==> config.mk <==
export PLATFORM = asap7
export DESIGN_NAME = pc_hazard_ctrl
export DESIGN_NICKNAME = d
export VERILOG_FILES = /design/src/rtl/pc_ctrl_pkg.sv /design/src/rtl/pc_hazard_ctrl_cf_decode.sv /design/src/rtl/pc_hazard_ctrl.sv
export SDC_FILE = /design/constraint.sdc
export NUM_CORES = 1
export LEC_CHECK = 0
export BUFFER_PORTS_ARGS = -buffer_cell BUFx4_ASAP7_75t_R
export CAP_MARGIN = 0
export CORE_UTILIZATION = 45
export CORNER = BC
export CTS_CLUSTER_DIAMETER = 15
export DETAILED_ROUTE_END_ITERATION = 8
export PLACE_DENSITY = 0.75
export REMOVE_ABC_BUFFERS = 1
export SYNTH_ARGS = -nofsm -noshare
export SYNTH_HDL_FRONTEND = slang
export SYNTH_HIERARCHICAL = 1
export SYNTH_MINIMUM_KEEP_SIZE = 0
export SYNTH_SLANG_ARGS = --single-unit
==> constraint.sdc <==
# times in ps, capacitances in fF
create_clock -name clk -period 160 [get_ports clk]
set_input_delay 24 -clock clk [delete_from_list [all_inputs] [get_ports clk]]
set_output_delay 24 -clock clk [all_outputs]
set_load 1 [all_outputs]
==> src/rtl/pc_ctrl_pkg.sv <==
// pc_ctrl_pkg: shared opcodes, FSM state type and default watchdog length for PC hazard control
package pc_ctrl_pkg;
  localparam logic [6:0] OP_JAL    = 7'b1101111;
  localparam logic [6:0] OP_JALR   = 7'b1100111;
  localparam logic [6:0] OP_BRANCH = 7'b1100011;
  localparam int TIMEOUT_DEFAULT = 8;
  typedef enum logic [1:0] {IDLE, WAIT, REDIRECT} state_t;
endpackage

==> src/rtl/pc_hazard_ctrl_cf_decode.sv <==
// cf_decode: flags a valid control-flow opcode (JAL/JALR/BRANCH) in decode; ports id_valid, id_op7 -> cf_hit
module cf_decode
  import pc_ctrl_pkg::*;
(
  input  logic       id_valid,
  input  logic [6:0] id_op7,
  output logic       cf_hit
);
  assign cf_hit = id_valid & (id_op7 == OP_JAL || id_op7 == OP_JALR || id_op7 == OP_BRANCH);
endmodule

==> src/rtl/pc_hazard_ctrl.sv <==
// pc_hazard_ctrl: stalls fetch on decoded control flow until execute resolves, redirects on taken; ports clk, rst_n, id_*, ex_* in; halt_pc, pc_sel, flush_if, npc, busy, err_timeout, stall_cnt, taken_cnt out; BRANCH_STATS_EN enables the statistics counters
module pc_hazard_ctrl
  import pc_ctrl_pkg::*;
#(
  parameter int XLEN    = 32,
  parameter int TIMEOUT = TIMEOUT_DEFAULT,
  parameter int STAT_W  = 16
) (
  input  logic              clk,
  input  logic              rst_n,
  input  logic              id_valid,
  input  logic [6:0]        id_op7,
  input  logic              ex_resolve,
  input  logic              ex_taken,
  input  logic [XLEN-1:0]   ex_target,
  output logic              halt_pc,
  output logic              pc_sel,
  output logic              flush_if,
  output logic [XLEN-1:0]   npc,
  output logic              busy,
  output logic              err_timeout,
  output logic [STAT_W-1:0] stall_cnt,
  output logic [STAT_W-1:0] taken_cnt
);
  localparam int TW = $clog2(TIMEOUT) + 1;
  state_t          r_state;
  logic [TW-1:0]   r_timer;
  logic [XLEN-1:0] r_npc;
  logic            r_err;
  logic            w_cf_hit;
  logic            w_taken;
  cf_decode u_cf_decode (
    .id_valid (id_valid),
    .id_op7   (id_op7),
    .cf_hit   (w_cf_hit)
  );
  // halt is combinational so the PC freezes in the same cycle the branch is decoded
  assign halt_pc     = (r_state == WAIT) | ((r_state == IDLE) & w_cf_hit);
  assign pc_sel      = r_state == REDIRECT;
  assign flush_if    = r_state == REDIRECT;
  assign busy        = r_state != IDLE;
  assign npc         = r_npc;
  assign err_timeout = r_err;
  assign w_taken     = (r_state == WAIT) & ex_resolve & ex_taken;
  always_ff @(posedge clk or negedge rst_n) begin
    if (!rst_n) begin
      r_state <= IDLE;
      r_timer <= '0;
      r_npc   <= '0;
      r_err   <= 1'b0;
    end else begin
      case (r_state)
        IDLE: begin
          r_timer <= '0;
          if (w_cf_hit) r_state <= WAIT;
        end
        WAIT: begin
          r_timer <= r_timer + 1'b1;
          // a resolve arriving on the expiry cycle wins over the watchdog
          if (ex_resolve) begin
            r_state <= ex_taken ? REDIRECT : IDLE;
            if (ex_taken) r_npc <= ex_target;
          end else if (r_timer == TW'(TIMEOUT - 1)) begin
            r_state <= IDLE;
            r_err   <= 1'b1;
          end
        end
        default: r_state <= IDLE;
      endcase
    end
  end
`ifdef BRANCH_STATS_EN
  logic [STAT_W-1:0] r_stall_cnt;
  logic [STAT_W-1:0] r_taken_cnt;
  always_ff @(posedge clk or negedge rst_n) begin
    if (!rst_n) begin
      r_stall_cnt <= '0;
      r_taken_cnt <= '0;
    end else begin
      if (halt_pc && r_stall_cnt != '1) r_stall_cnt <= r_stall_cnt + 1'b1;
      if (w_taken && r_taken_cnt != '1) r_taken_cnt <= r_taken_cnt + 1'b1;
    end
  end
  assign stall_cnt = r_stall_cnt;
  assign taken_cnt = r_taken_cnt;
`else
  assign stall_cnt = '0;
  assign taken_cnt = '0;
`endif
endmodule
==> asap7_excerpts/config.mk <==
# From asap7/config.mk (excerpt)
# A value set with ?= is a default, which the design's own settings replace.
export DONT_USE_CELLS          = *x1p*_ASAP7* *xp*_ASAP7*
export DONT_USE_CELLS          += SDF* ICG*
export PLACE_DENSITY ?= 0.60
export MIN_ROUTING_LAYER       ?= M2
export MIN_CLK_ROUTING_LAYER   ?= M4
export MAX_ROUTING_LAYER       ?= M7
==> asap7_excerpts/tech.lef <==
# From asap7/lef/asap7_tech_1x_201209.lef (excerpt)
LAYER M1
  TYPE ROUTING ;
  DIRECTION VERTICAL ;
  PITCH 0.036 ;
  WIDTH 0.018 ;
END M1
LAYER M2
  TYPE ROUTING ;
  DIRECTION HORIZONTAL ;
  WIDTH 0.018 ;
  PITCH 0.045 0.036 ;
END M2
LAYER M3
  TYPE ROUTING ;
  DIRECTION VERTICAL ;
  PITCH 0.036 ;
  WIDTH 0.018 ;
END M3
LAYER M4
  TYPE ROUTING ;
  DIRECTION HORIZONTAL ;
  PITCH 0.048 ;
  WIDTH 0.024 ;
END M4
LAYER M5
  TYPE ROUTING ;
  DIRECTION VERTICAL ;
  PITCH 0.048 ;
  WIDTH 0.024 ;
END M5
LAYER M6
  TYPE ROUTING ;
  DIRECTION HORIZONTAL ;
  PITCH 0.064 ;
  WIDTH 0.032 ;
END M6
LAYER M7
  TYPE ROUTING ;
  DIRECTION VERTICAL ;
  PITCH 0.064 ;
  WIDTH 0.032 ;
  TYPE ROUTING ;
  DIRECTION VERTICAL ;
END M7
# From asap7/lef/asap7sc7p5t_28_R_1x_220121a.lef (excerpt)
SITE asap7sc7p5t
  CLASS CORE ;
  SIZE 0.054 BY 0.270 ;
END asap7sc7p5t
==> asap7_excerpts/setRC.tcl <==
# From asap7/setRC.tcl (excerpt)
# kohm/um and fF/um, for estimates until the routed wires are extracted.
set_layer_rc -layer M2 -resistance 4.62311E-02 -capacitance 1.84542E-01
set_layer_rc -layer M3 -resistance 3.63251E-02 -capacitance 1.53955E-01
set_layer_rc -layer M4 -resistance 2.03083E-02 -capacitance 1.89434E-01
set_layer_rc -layer M5 -resistance 1.93005E-02 -capacitance 1.71593E-01
set_layer_rc -layer M6 -resistance 1.18619E-02 -capacitance 1.76146E-01
set_layer_rc -layer M7 -resistance 1.25311E-02 -capacitance 1.47030E-01
set_wire_rc -signal -resistance 3.23151E-02 -capacitance 1.73323E-01
set_wire_rc -clock -resistance 5.13971E-02 -capacitance 1.44549E-01
==> asap7_excerpts/cells.lib <==
/* Parts of the Liberty data used for synthesis and timing (excerpt, values as in the source).
   Cells: for some kinds of gate, the type with the most instances after synthesis of run 1. It also
   covers part of the worst setup path after layout of run 1. Some of that path's arcs have their
   delay table, in full. Units and nominal conditions, the same in each file, are given once. Other
   cells, attributes and tables are omitted. */
/* asap7/lib/NLDM/asap7sc7p5t_AO_RVT_FF_nldm_211120.lib.gz */
library (asap7sc7p5t_AO_RVT_FF_nldm_211120) {
  delay_model : table_lookup;
  capacitive_load_unit (1,ff);
  leakage_power_unit : "1pW";
  time_unit : "1ps";
  voltage_unit : "1V";
  input_threshold_pct_fall : 50;
  input_threshold_pct_rise : 50;
  nom_temperature : 0;
  nom_voltage : 0.77;
  output_threshold_pct_fall : 50;
  output_threshold_pct_rise : 50;
  slew_lower_threshold_pct_fall : 10;
  slew_lower_threshold_pct_rise : 10;
  slew_upper_threshold_pct_fall : 90;
  slew_upper_threshold_pct_rise : 90;
  operating_conditions (PVT_0P77V_0C) {
    process : 1;
    temperature : 0;
    voltage : 0.77;
  }
  lu_table_template (delay_template_7x7_x1) {
    variable_1 : input_net_transition;
    variable_2 : total_output_net_capacitance;
  }
  cell (AO21x2_ASAP7_75t_R) {
    area : 0.10206;
    pin (Y) {
      direction : output;
      function : "(A1 * A2) + (B)";
      timing () {
        related_pin : "A2";
        timing_sense : positive_unate;
        timing_type : combinational;
        cell_fall (delay_template_7x7_x1) {
          index_1 ("5, 10, 20, 40, 80, 160, 320");
          index_2 ("1.44, 2.88, 5.76, 11.52, 23.04, 46.08, 92.16");
          values ( \
            "16.7343, 19.2061, 23.3113, 30.533, 44.1168, 70.8559, 124.174", \
            "18.0613, 20.5338, 24.6547, 31.8668, 45.4693, 72.2183, 125.54", \
            "21.1075, 23.5467, 27.6445, 34.8209, 48.4105, 75.1648, 128.49", \
            "25.8621, 28.4088, 32.6052, 39.9467, 53.5583, 80.3119, 133.636", \
            "32.5199, 35.1963, 39.4532, 46.8562, 60.6122, 87.4001, 140.715", \
            "41.918, 44.8302, 49.3718, 56.8789, 70.5378, 97.3706, 150.884", \
            "55.5977, 58.8653, 63.8751, 71.8558, 85.725, 112.469, 165.646" \
          );
        }
      }
    }
    pin (A1) {
      direction : input;
      capacitance : 0.619635;
    }
    pin (A2) {
      direction : input;
      capacitance : 0.635558;
    }
    pin (B) {
      direction : input;
      capacitance : 0.635811;
    }
  }
}
/* asap7/lib/NLDM/asap7sc7p5t_INVBUF_RVT_FF_nldm_220122.lib.gz */
library (asap7sc7p5t_INVBUF_RVT_FF_nldm_211120) {
  lu_table_template (delay_template_7x7_x1) {
    variable_1 : input_net_transition;
    variable_2 : total_output_net_capacitance;
  }
  cell (BUFx2_ASAP7_75t_R) {
    area : 0.0729;
    leakage_power () {
      value : 86.9786;
    }
    pin (Y) {
      direction : output;
      function : "A";
    }
    pin (A) {
      direction : input;
      capacitance : 0.577042;
    }
  }
  cell (BUFx6f_ASAP7_75t_R) {
    area : 0.1458;
    pin (Y) {
      direction : output;
      function : "A";
      timing () {
        related_pin : "A";
        timing_sense : positive_unate;
        timing_type : combinational;
        cell_fall (delay_template_7x7_x1) {
          index_1 ("5, 10, 20, 40, 80, 160, 320");
          index_2 ("2.88, 5.76, 11.52, 23.04, 46.08, 92.16, 184.32");
          values ( \
            "11.6621, 13.293, 16.0337, 20.8956, 30.1405, 48.369, 84.7359", \
            "13.3651, 14.9841, 17.745, 22.5971, 31.841, 50.0699, 86.4332", \
            "16.4406, 18.0847, 20.795, 25.6444, 34.9128, 53.1437, 89.5148", \
            "20.8547, 22.59, 25.426, 30.38, 39.6808, 57.9089, 94.2168", \
            "27.0463, 28.9333, 31.9833, 37.1106, 46.4456, 64.7215, 101.006", \
            "35.7222, 37.8226, 41.1084, 46.4533, 55.8543, 74.0139, 110.301", \
            "48.2373, 50.5824, 54.2681, 60.1279, 69.7688, 87.9994, 124.265" \
          );
        }
      }
    }
    pin (A) {
      direction : input;
      capacitance : 1.33316;
    }
  }
  cell (INVx1_ASAP7_75t_R) {
    area : 0.04374;
    leakage_power () {
      value : 32.6162;
    }
    pin (Y) {
      direction : output;
      function : "!A";
    }
    pin (A) {
      direction : input;
      capacitance : 0.683716;
    }
  }
}
/* asap7/lib/NLDM/asap7sc7p5t_SIMPLE_RVT_FF_nldm_211120.lib.gz */
library (asap7sc7p5t_SIMPLE_RVT_FF_nldm_250407) {
  cell (AND5x1_ASAP7_75t_R) {
    area : 0.11664;
    cell_leakage_power : 56.8964;
    leakage_power () {
      value : 56.8964;
    }
    pin (Y) {
      direction : output;
      function : "(A * B * C * D * E)";
    }
    pin (A) {
      direction : input;
      capacitance : 0.565781;
    }
    pin (B) {
      direction : input;
      capacitance : 0.521039;
    }
    pin (C) {
      direction : input;
      capacitance : 0.519626;
    }
    pin (D) {
      direction : input;
      capacitance : 0.519304;
    }
    pin (E) {
      direction : input;
      capacitance : 0.560405;
    }
  }
}
/* asap7/lib/NLDM/asap7sc7p5t_SEQ_RVT_FF_nldm_220123.lib */
library (asap7sc7p5t_SEQ_RVT_FF_nldm_220123) {
  cell (DFFASRHQNx1_ASAP7_75t_R) {
    area : 0.37908;
    leakage_power () {
      value : 190.671;
    }
    pin (QN) {
      direction : output;
      function : "IQN";
    }
    pin (CLK) {
      direction : input;
      capacitance : 0.503152;
    }
    pin (D) {
      direction : input;
      capacitance : 0.623429;
    }
    pin (RESETN) {
      direction : input;
      capacitance : 0.802909;
    }
    pin (SETN) {
      direction : input;
      capacitance : 1.16446;
    }
    ff (IQN,IQNN) {
      clear : "!SETN";
      clocked_on : "CLK";
      next_state : "!D";
      preset : "!RESETN";
    }
  }
}
After elaboration in Yosys (flattened, before gate mapping)
Cells that the tools add are included.
- logic and storage cells: 31
- flip-flop bits (word level): 39
- bits of input ports: 44
- mux-type cells: 6
- equality and inequality tests: 8
- bitwise gates (word level): 4
- reductions and logical operators: 8
- add/subtract/negate cells: 1
- operator list (kind ; count):
    == test 7 bit (second input constant) ; 3
    two-way mux 2 bit ; 4
    case mux 4 bit (2 select lines) ; 1
    AND reduction 3 bit ; 2
    adder 4 x 1 -> 4 bit (second input constant) ; 1
    == test 4 x 3 -> 1 bit (second input constant) ; 1
    case mux 2 bit (2 select lines) ; 1
    nonzero test 2 bit ; 2
    inequality test 3 x 2 -> 1 bit (second input constant) ; 1
    AND 1 bit ; 2
    == test 2 x 1 -> 1 bit (second input constant) ; 1
    == test 2 bit (second input constant) ; 1
    logical NOT 2 bit ; 1
    logical OR 1 bit ; 2
    inequality test 2 bit (second input constant) ; 1
    AND reduction 2 bit ; 1
    NOT 1 bit ; 1
    bitwise OR 1 bit ; 1

Logic depth before layout (Yosys ltp)
Gate-level depths: netlist of run 1.
- depth in word-level cells: 6
- gate-level depth with buffers: 5
- mapped depth without buffers: 4

By module
The synthesis of run 1 kept the hierarchy.
- modules (own cells, without submodules) (module ; cells an instance ; area each (um2) ; times used):
    pc_hazard_ctrl ; 218 ; 30.006 ; 1
    cf_decode ; 4 ; 0.496 ; 1

Least setup slack after synthesis of run 1
No wires, ideal clock.
- path kind: reg-to-reg
- start point: reg r_state[0]
- end point: reg r_npc[0], in the netlist npc[0]
- clock period less this slack: 152.6 ps
- arrival time: 138.0 ps
- path buffers: 2
- required time: 145.4 ps
- path slack: 7.4 ps
- cell stages (with the launch flop): 6
- path through: DFFASRHQNx1 -> INVx2 -> BUFx6f -> BUFx6f -> AND5x1 -> AO21x2
- longest elaborated chain between the ends: 2
- RTL lines (element ; RTL line ; RTL):
    start: declaration ; pc_hazard_ctrl.sv:26 ; state_t r_state;
    start signal: assignment ; pc_hazard_ctrl.sv:61 ; r_state <= ex_taken ? REDIRECT : IDLE;
    == test 2 x 1 -> 1 bit ; pc_hazard_ctrl.sv:52 ; case (r_state)
    AND reduction 3 bit (no line) ; - ;
    end signal: assignment ; pc_hazard_ctrl.sv:62 ; if (ex_taken) r_npc <= ex_target;
    end: declaration ; pc_hazard_ctrl.sv:28 ; logic [XLEN-1:0] r_npc;
Every way passes these cells.
A chain may end at the register's enable or synchronous reset.

Worst setup path after layout of run 1
- start point: reg r_state[1]
- end point: reg r_npc[30], in the netlist npc[30]
Same word-level chain as after synthesis.

Cells and area after synthesis of run 1, for the excerpt's cell types
- cells by type (library cell ; count ; area of all instances (um2)):
    BUFx2 ; 42 ; 3.062
    INVx1 ; 40 ; 1.750
    DFFASRHQNx1 ; 39 ; 14.784
    AND5x1 ; 32 ; 3.732
    AO21x2 ; 29 ; 2.960
    BUFx6f ; 6 ; 0.875
    other types (22) ; 34 ; 3.339
    all cells ; 222 ; 30.501

Worst setup path after layout of run 1, arc by arc
With extracted wires. A load is pins plus wire; the timer also models wire resistance, so a delay can differ from the table's value at that load.
- path kind: reg-to-reg
- clock arrival at the launching flip-flop: 38.5 ps
- arcs (library cell ; arc ; transitions ; wire delay to the input (ps) ; input transition (ps) ; load (fF) ; arc delay (ps)):
    DFFASRHQNx1 ; CLK -> QN ; rise -> rise ; 0.0 ; 24.8 ; 1.61 ; 46.3
    BUFx3 ; A -> Y ; rise -> rise ; 0.1 ; 19.5 ; 2.86 ; 17.2
    INVx4 ; A -> Y ; rise -> fall ; 0.3 ; 9.5 ; 3.13 ; 5.7
    BUFx6f ; A -> Y ; fall -> fall ; 0.1 ; 6.7 ; 1.53 ; 11.5
    OR4x2 ; A -> Y ; fall -> fall ; 0.1 ; 4.6 ; 3.04 ; 31.3
    BUFx3 ; A -> Y ; fall -> fall ; 0.3 ; 16.5 ; 3.13 ; 17.6
    BUFx6f ; A -> Y ; fall -> fall ; 0.1 ; 8.9 ; 5.19 ; 14.1
    AO21x2 ; A2 -> Y ; fall -> fall ; 0.5 ; 8.2 ; 0.80 ; 16.5
- arrival time: 200.3 ps
- required time: 196.4 ps
- path slack: -3.9 ps

==> run_results.csv, run 1 <==
group,metric,value,unit
floorplanning,start_util,46.18,%
sta,slew_headroom,75.32,%
sta,setup_slack,-3.895,ps
yosys,synth_cells,222,
placed_design,port_buffers,80,
final_layout,final_core_util,65.56,%
yosys,ys_top_cells_by_count,"42 x BUFx2, 40 x INVx1, 39 x DFFASRHQNx1",
setup_path,worst_setup_path_end_kind,"flip-flop",
grt,grt-ovfl-total,0,
sta,clock_skew,2.927,ps
power,power_density,17470,mW/mm2
setup_path,worstSetupPathType,"flip-flop to flip-flop",
floorplanning,die_y,10.23,um
sta,final.period_utilization,102.4,%
setup_path,worstSetupStartpointType,"flip-flop",
sta,slew_violations,0,
yosys,synth_cell_type_count,28,
setup_path,required,196,ps
sta,finalSetupViolCount,33,
sta,hold_viol,0,
yosys,ys_seq_elements,39,
drt,routedWlPerCell,1.758,um
yosys,async_reset_ff_share,100.0,%
final_layout,nFillCells,408,
placed_design,finalWeightedCongestion,0.5233,
drt,antenna_left,0,
drt,routed_via_density,6.108,
sta,fmax,6.101,GHz
setup_path,cp_data_arrival_time,200,ps
run,maxCapViolCount,0,
placed_design,dpl.hpwl,518,um
sta,tightest_slew,78.96,ps
yosys,synth_seq_area_share,48.47,%
clock_network,insertion_delay,38,ps
yosys,synth_warnings,33,
drt,drt_iter0_drc,9,
clock_network,h-tree-depth,2,
floorplanning,rows,30,
clock_network,cts.sinks,39,
status,violations,"setup timing",
yosys,avgSynthCellArea,0.1374,um2
setup_path,cp_max_fo,6,
clock_network,clk_pin_slew,25,ps
drt,vias,2547,
yosys,synth.most_common_cell,"BUFx2",
final_layout,nets,400,
drt,drcViolationCount,0,
clock_network,cts_inserted_buffers,5,
drt,first_pass_iters,3,
sta,rsz0062_at_grt,"true",
placed_design,place_ws,8.875,ps
floorplanning,coreArea,66.05,um2
grt,grt_pass1_wl,1125,um
yosys,synthFlopType,"DFFASRHQNx1",
yosys,yosysTopAreaCellShare,48.47,%
yosys,yosysTopAreaCell,"DFFASRHQNx1",
clock_network,cts_tree,"done",
floorplanning,design.die.area,104.7,um2
grt,grt_max_degree,40,
final_layout,drive_gt1_share,43.70,%
grt,grt_pass1_vias,2405,
hold_path,hold_path.class,"input pin to async pin",
clock_network,clock_path_buffers,2,
floorplanning,io_pins,113,
final_layout,syn2layout_area_growth,41.97,%
final_layout,antenna_cells,0,
grt,grt_usage,8.652,%
final_layout,final-instance-count-excl-fill,417,
sta,fin_crit,163.9,ps
placed_design,dp.cells,391,
drt,routed_wl,733,um
yosys,synth_area_leaders,"DFFASRHQNx1 48%, AND5x1 12%, BUFx2 10%",
yosys,synth_area,30.50,um2
power,vdd_ir_drop_max,4.048,mV
status,outcome,"complete, but fails checks",
floorplanning,die_x,10.23,um
power,leakage,24.02,nW
clock_network,root_buffer,"BUFx2",
-- state kept, by name, summed over array words and instances (netlist names) --
register	count
r_state	2
r_timer	4
err_timeout	1
npc	32
-- path summary, 6_finish.rpt --
path	startpoint	to	slack, ps	cells past startpoint
worst max-delay path	r_state[1]	npc[30]	-4	7
worst min-delay path	rst_n	npc[5]	3	2
worst max register to register	r_state[1]	npc[30]	-4	7
worst min register to register	r_timer[1]	r_timer[1]	46	1
max in group asynchronous	rst_n	r_state[1]	132	2
min in group clk	ex_target[7]	npc[7]	15	3
-- worst max-delay path, stage by stage (launching register included) --
cell	delay [ps]
DFFASRHQNx1	46
BUFx3	17
INVx4	6
BUFx6f	11
OR4x2	31
BUFx3	18
BUFx6f	14
AO21x2	16
-- per-stage QoR --
| step | hold WS (ps) | setup TNS, ps | power [mW] | area [um2] |
|---|---|---|---|---|
| after floorplan | 7.097 | -2137 | 0.4037 | 29.32 |
| final | 3.463 | -69.39 | 0.7566 | 43.30 |
| after detailed placement | 38.88 | 0 | 0.5409 | 40.43 |
| after global routing | 4.230 | -151.4 | 0.7828 | 43.30 |
| after global placement | 39.03 | 0 | 0.5390 | 40.43 |
| after CTS | 5.859 | -10.29 | 0.7571 | 42.66 |
-- placed cells by master (no fill, tap or decap), types with 2 or more instances in the layout --
| cell type | Yosys | layout |
|---|---|---|
| BUFx4f | 0 | 2 |
| NOR2x1 | 2 | 2 |
| AO21x1 | 5 | 5 |
| BUFx2 | 42 | 8 |
| TIELOx1 | 1 | 32 |
| OR3x1 | 2 | 2 |
| BUFx4 | 0 | 78 |
| AO32x1 | 2 | 2 |
| INVx2 | 2 | 3 |
| AO21x2 | 29 | 29 |
| AND5x1 | 32 | 32 |
| AND3x1 | 2 | 2 |
| DFFASRHQNx1 | 39 | 39 |
| BUFx3 | 3 | 18 |
| AOI21x1 | 2 | 2 |
| TIEHIx1 | 1 | 39 |
| INVx1 | 40 | 39 |
| BUFx6f | 6 | 9 |
-- power breakdown --
part           switching (mW)  internal [mW]
combinational          0.0948          0.140
sequential             0.0118          0.290
clock                   0.119          0.100
total                   0.226          0.531
-- routing by layer --
layer / track usage, % / vias up / wire, um
M1: - / 924 / -
M2: 17.24 / 1342 / 243
M3: 16.67 / 215 / 327
M4: 4.968 / 66 / 103
M5: 3.837 / 0 / 59
M6: 0 / 0 / 0
M7: 0 / - / 0
-- cells by family (layout without fill, tap and decap cells) --
kind of cell,after synthesis,after routing,share of synthesized area [%]
other,2,71,0.2868
buffers and inverters,94,160,20.17
AO/OA/AOI/OAI,42,42,14.24
AND/OR/NAND/NOR,45,45,16.83
flip-flops,39,39,48.47
-- layout make-up --
cell class	instances	area (um2)	share of cell area [%]
inverters	43	1.968	4.545
repair buffers	109	11.42	26.36
flip-flops and latches	39	14.78	34.14
multi-input cells	87	9.535	22.02
well taps	60	1.750	4.040
clock buffers	8	0.7436	1.717
tie cells	71	3.106	7.172
-- what timing repair did --
item / 4_1_cts / 5_1_grt
hold endpoints to repair: 39 / 0
setup endpoints to repair: 4 / 38
gates resized for setup: 14 / 9
setup buffers: 8 / 5
hold buffers: 1 / 0
gates cloned: 2 / 3
No activity file was read; power rests on OpenSTA's default activity.
==> inputs of run 2 (changes only) <==
Settings changed: CORE_ASPECT_RATIO set to 0.7.
==> run 2 against run 1 <==
Against the previous run: the run still ends with setup timing unresolved; worst setup slack lost 7.3 ps; worst hold slack better by 1.9 ps; register-to-register slack worse by 7 ps; die area grew 0.52%; non-clock buffer count is 9 lower; wire length shrank 0.41%; combinational power about the same.
==> run_results.csv, run 2 (synthesis results as in run 1) <==
group,metric,value,unit
final_layout,final-seq-area,14.78,um2
power,p_int,0.5452,mW
power,power_frac_seq,38.9,%
setup_path,crit_path_cell_trace,"BUFx3 > INVx4 > BUFx6f > OR4x2 > BUFx12f > AO21x2",
power,swShare,29.84,%
floorplanning,die_x,11.84,um
setup_path,cp_max_fo,13,
drt,drt_iter0_drc,48,
setup_path,worstSetupPathType,"flip-flop to flip-flop",
clock_network,h-tree-depth,2,
placed_design,port_buffers,80,
sta,finalSetupViolCount,37,
setup_path,worstRegToRegCells,6,
final_layout,final_cell_mix,"76 x BUFx4, 40 x INVx1, 39 x DFFASRHQNx1, 39 x TIEHIx1",
final_layout,largest_reg_flops,32,
clock_network,insertion_delay,39,ps
floorplanning,coreArea,65.97,um2
final_layout,layout_commonest_cell,"BUFx4",
placed_design,dpl.hpwl,528.9,um
sta,slew_headroom,76.79,%
grt,grt_usage,8.133,%
setup_path,worst_setup_path_end_kind,"flip-flop",
final_layout,drive_gt1_share,42.24,%
power,vdd_ir_drop_max,6.842,mV
clock_network,cts.sinks,39,
drt,vias,2489,
final_layout,multi_input_area,9.594,um2
setup_path,reg2reg_from,"r_state[1]",
placed_design,dp.cells,380,
power,power_density,18310,mW/mm2
sta,slew_violations,0,
drt,routed_via_density,6.254,
drt,antenna_left,0,
setup_path,required,196,ps
clock_network,root_buffer,"BUFx2",
run,maxCapViolCount,0,
placed_design,finalWeightedCongestion,0.5097,
sta,setup_slack,-11.22,ps
clock_network,clk_pin_slew,27,ps
setup_path,regToRegSetupSlack,-11,ps
grt,grt-ovfl-total,0,
sta,rsz0062_at_grt,"true",
sta,fmax,5.840,GHz
status,violations,"setup timing",
clock_network,cts_tree,"done",
setup_path,cp_slowest_cell,"DFFASRHQNx1",
final_layout,nFillCells,376,
grt,grt_max_degree,40,
sta,final.period_utilization,107.0,%
status,outcome,"complete, but fails checks",
sta,fin_crit,171.2,ps
placed_design,place_ws,9.197,ps
power,leakage,23.10,nW
power,net-switching-power,0.2318,mW
power,clockPowerShare,31.1,%
clock_network,cts_inserted_buffers,5,
drt,drcViolationCount,0,
drt,routedWlPerCell,1.834,um
final_layout,nets,391,
final_layout,syn2layout_area_growth,39.15,%
final_layout,final-instance-count-excl-fill,398,
power,total_power,0.7770,mW
hold_path,hold_path.class,"input pin to async pin",
floorplanning,die_y,8.888,um
setup_path,worstSetupStartpointType,"flip-flop",
floorplanning,design.die.area,105.2,um2
sta,tightest_slew,74.26,ps
power,combPwrFrac,30.0,%
grt,grt_pass1_vias,2213,
drt,first_pass_iters,3,
setup_path,r2r_end,"npc[12]",
floorplanning,start_util,46.23,%
sta,hold_viol,0,
sta,clock_skew,3.573,ps
floorplanning,rows,25,
setup_path,cp_data_arrival_time,208,ps
setup_path,slowest_delay,50,ps
grt,grt_pass1_wl,1080,um
drt,routed_wl,730,um
final_layout,antenna_cells,0,
floorplanning,io_pins,113,
clock_network,clock_path_buffers,2,
## run 2: changes by cell type in the layout (fill, tap and decap cells not counted), sizes merged
| cell | previous run | this run |
|---|---|---|
| BUF | 117 | 107 |
| INV | 43 | 44 |
## run 2: layer usage
metal	routed length (um)	track usage, %
M2	254	19.40
M3	301	13.47
M4	132	4.609
M5	41	2.898
M6	0	0
M7	0	0
## run 2: worst max path at each step
| stage | cells past startpoint | slack (ps) | to | startpoint |
|---|---|---|---|---|
| finish | 6 | -11 | npc[12] | r_state[1] |
| global route | 3 | -14 | halt_pc | r_state[1] |
| CTS | 3 | -8 | halt_pc | r_state[1] |
| detailed placement | 6 | 9 | halt_pc | id_op7[3] |
| global placement | 6 | 10 | halt_pc | id_op7[3] |
| floorplan | 3 | -62 | npc[0] | r_state[1] |
## run 2: timing repair
item | 4_1_cts | 5_1_grt
endpoints found under the setup margin | 4 | 35
hold buffers | 1 | 0
setup buffers | 6 | 1
pin swaps | 1 | 1
gates resized for setup | 11 | 14
hold endpoints to repair | 39 | 0
cloned | 1 | 2
## run 2: worst max-delay path: cells and delay by family (launching register included)
family | cells | cell delay, ps
AO/OA/AOI/OAI | 1 | 19
buffers and inverters | 4 | 56
flip-flops | 1 | 50
AND/OR/NAND/NOR | 1 | 39
## run 2: layout make-up
cell class              count  area share [%]
tie cells                  71           7.317
repair buffers            100           25.21
multi-input cells          87           22.60
well taps                  50           3.435
clock inverters             1          0.1718
inverters                  43           4.603
clock buffers               7           1.821
flip-flops and latches     39           34.83
## run 2: power groups by stage
| stage | combinational (mW) | sequential, mW | clock, mW |
|---|---|---|---|
| detailed placement | 0.229 | 0.310 | 0 |
| global placement | 0.228 | 0.310 | 0 |
| CTS | 0.232 | 0.302 | 0.242 |
| finish | 0.233 | 0.302 | 0.241 |
| floorplan | 0.0940 | 0.310 | 0 |
| global route | 0.244 | 0.303 | 0.252 |
## run 2: stage by stage
step	area (um2)	hold slack, ps	TNS [ps]	util, %
3_3_place_gp	39.99	38.08	0	60.62
2_1_floorplan	29.32	7.097	-2137	-
4_1_cts	41.73	6.431	-105.9	63.25
3_5_place_dp	39.99	38.95	0	60.62
5_1_grt	42.44	2.627	-355.9	64.33
6_report	42.44	5.352	-244.7	64.33
==> inputs of run 3 (changes only) <==
Settings changed: PLACE_DENSITY 0.75 to 0.76, SYNTH_HIERARCHICAL 1 to unset, SYNTH_MINIMUM_KEEP_SIZE 0 to unset.
Clock period 160 ps to 190 ps, I/O delays scaled along.
==> run 3 against run 2 <==
Against the previous run: the run now ends clean; synthesized area down 6.7%; sequential share of layout area up 3.1 points; wire length down 23%; global-route usage is 1.0 points lower; register-to-register slack better by 46 ps; via count down 18%; flip-flop and latch count is the same; die area decreased by 5.4%.
==> run_results.csv, run 3 <==
group,metric,value,unit
floorplanning,design.die.area,99.56,um2
setup_path,slowest_delay,47,ps
clock_network,cts_tree,"done",
drt,routed_wl,561,um
sta,fin_crit,183.3,ps
yosys,synth_seq_area_share,51.95,%
setup_path,cp_data_arrival_time,155,ps
final_layout,nets,374,
sta,finalSetupViolCount,0,
grt,grt-ovfl-total,0,
power,power_density,22120,mW/mm2
yosys,yosysTopAreaCellShare,51.95,%
setup_path,worstRegToRegCells,4,
setup_path,cp_slowest_cell,"DFFASRHQNx1",
placed_design,place_ws,28.77,ps
power,swShare,28.11,%
yosys,avgSynthCellArea,0.1362,um2
sta,fmax,5.455,GHz
setup_path,path_delay_family,"buffers and inverters",
yosys,synth_area,28.46,um2
power,combPwrFrac,32.8,%
final_layout,final_cell_mix,"80 x BUFx4, 39 x DFFASRHQNx1, 39 x TIEHIx1",
drt,vias,2041,
sta,slew_headroom,72.95,%
drt,drcViolationCount,0,
final_layout,antenna_cells,0,
final_layout,drive_gt1_share,36.56,%
power,clockPowerShare,22.2,%
setup_path,reg2reg_from,"r_state[0]",
sta,tightest_slew,86.55,ps
final_layout,syn2layout_area_growth,36.99,%
setup_path,crit_path_cell_trace,"BUFx3 > INVx2 > AND2x2 > BUFx4",
setup_path,worst_setup_path_end_kind,"primary output",
power,power_frac_seq,45.0,%
run,maxCapViolCount,0,
sta,rsz0062_at_grt,"false",
drt,antenna_left,0,
sta,clock_skew,3.378,ps
setup_path,required,162,ps
placed_design,finalWeightedCongestion,0.5236,
setup_path,worstSetupStartpointType,"flip-flop",
clock_network,root_buffer,"BUFx2",
yosys,synth_area_leaders,"DFFASRHQNx1 52%, NOR2x1 10%, BUFx2 8.5%",
power,vdd_ir_drop_max,5.719,mV
setup_path,regToRegSetupSlack,35,ps
drt,routed_via_density,5.385,
yosys,yosysTopAreaCell,"DFFASRHQNx1",
grt,grt_pass1_vias,2010,
setup_path,path_buf_inv,3,
final_layout,largest_reg_flops,32,
final_layout,final_core_util,63.67,%
power,p_int,0.6199,mW
sta,final.period_utilization,96.48,%
drt,first_pass_iters,2,
power,net-switching-power,0.2424,mW
clock_network,cts_inserted_buffers,5,
yosys,async_reset_ff_share,100.0,%
clock_network,clock_path_buffers,2,
clock_network,insertion_delay,39,ps
power,leakage,21.60,nW
yosys,synth_cell_type_count,26,
sta,hold_viol,0,
yosys,synthFlopType,"DFFASRHQNx1",
floorplanning,coreArea,61.24,um2
floorplanning,start_util,46.48,%
setup_path,crit_cells,4,
yosys,ys_seq_elements,39,
yosys,ys_top_cells_by_count,"39 x DFFASRHQNx1, 39 x INVx1, 34 x NOR2x1",
clock_network,h-tree-depth,2,
final_layout,nFillCells,354,
setup_path,r2r_end,"npc[25]",
yosys,synth_warnings,1,
final_layout,layout_commonest_cell,"BUFx4",
placed_design,port_buffers,80,
floorplanning,die_x,11.51,um
status,outcome,"finished clean",
yosys,synth_cells,209,
clock_network,cts.sinks,39,
grt,grt_pass1_wl,919,um
sta,setup_slack,6.685,ps
hold_path,hold_path.class,"input pin to flip-flop",
setup_path,startpoint,"r_state[1]",
grt,grt_usage,7.123,%
floorplanning,rows,24,
placed_design,dpl.hpwl,442.5,um
grt,grt_max_degree,40,
setup_path,endpoint,"pc_sel",
setup_path,cp_max_fo,7,
floorplanning,io_pins,113,
sta,slew_violations,0,
drt,drt_iter0_drc,50,
drt,routedWlPerCell,1.480,um
clock_network,clk_pin_slew,27,ps
clock_network,postCtsSetupRepairBufs,0,
setup_path,worstSetupPathType,"flip-flop to primary output",
floorplanning,die_y,8.654,um
==> run 3: cell count changes after synthesis, sizes merged, moves of 2 or more <==
| cell | change |
|---|---|
| AND3 | -2 |
| NAND2 | +3 |
| INV | -3 |
| NOR2 | +32 |
| BUF | -10 |
| AND5 | -32 |
==> run 3: worst min path at each step <==
| stage | from | end | depth (start not counted) |
|---|---|---|---|
| 6_report | ex_target[29] | npc[29] | 2 |
| 3_5_place_dp | err_timeout | err_timeout | 1 |
| 4_1_cts | ex_target[6] | npc[6] | 2 |
| 5_1_grt | ex_target[29] | npc[29] | 2 |
| 3_3_place_gp | err_timeout | err_timeout | 1 |
| 2_1_floorplan | rst_n | err_timeout | 0 |
==> run 3: cell type report <==
cell class	instances	area [um2]	share of cell area [%]
tie	71	3.106	7.966
timing repair buffer	86	8.850	22.70
sequential	39	14.78	37.92
multi-input combinational	87	8.267	21.20
clock inverter	1	0.08748	0.2244
tap	48	1.400	3.590
inverter	40	1.779	4.562
clock buffer	7	0.7144	1.832
==> run 3: what timing repair did <==
item,in CTS,in global routing
hold buffers,1,0
setup endpoints to repair,2,0
hold endpoints to repair,13,0
resized for setup,1,0
==> run 3: kinds of logic (layout without fill, tap and decap cells) <==
family	Yosys count	after routing	synth area share, %
buffers and inverters	81	134	18.75
and+or+nand+nor	44	44	13.78
AOI/OAI and AO/OA	43	43	15.22
DFF	39	39	51.95
other	2	71	0.3074
==> run 3: metrics by stage <==
step	cell area [um2]	total power, mW	std cells	setup TNS [ps]	hold WS, ps
2_1_floorplan	27.91	0.5319	237	-3291	11.60
3_3_place_gp	38.10	0.6768	370	0	36.88
3_5_place_dp	38.10	0.6794	370	0	37.54
4_1_cts	38.99	0.8661	379	0	3.740
5_1_grt	38.99	0.8930	379	0	1.311
6_report	38.99	0.8623	379	0	3.861
==> run 3: per-layer routing <==
metal	global-route usage [%]	vias to the layer above	wire, um
M1	-	772	-
M2	15.49	1037	207
M3	11.76	161	228
M4	4.787	71	80
M5	3.523	0	46
M6	0	0	0
M7	0	-	0
==> run 3: worst register-to-register path, stage delays in order, from the launching register on <==
cell and delay (ps):
DFFASRHQNx1 49, INVx2 13, AND4x2 33, BUFx6f 25
AO21x2 24
==> run 3: power groups by stage <==
stage,combinational [mW],clock (mW),sequential (mW)
after floorplan,0.140,0,0.392
after CTS,0.284,0.194,0.388
final,0.282,0.192,0.388
after global placement,0.280,0,0.397
after global routing,0.297,0.204,0.392
after detailed placement,0.283,0,0.396
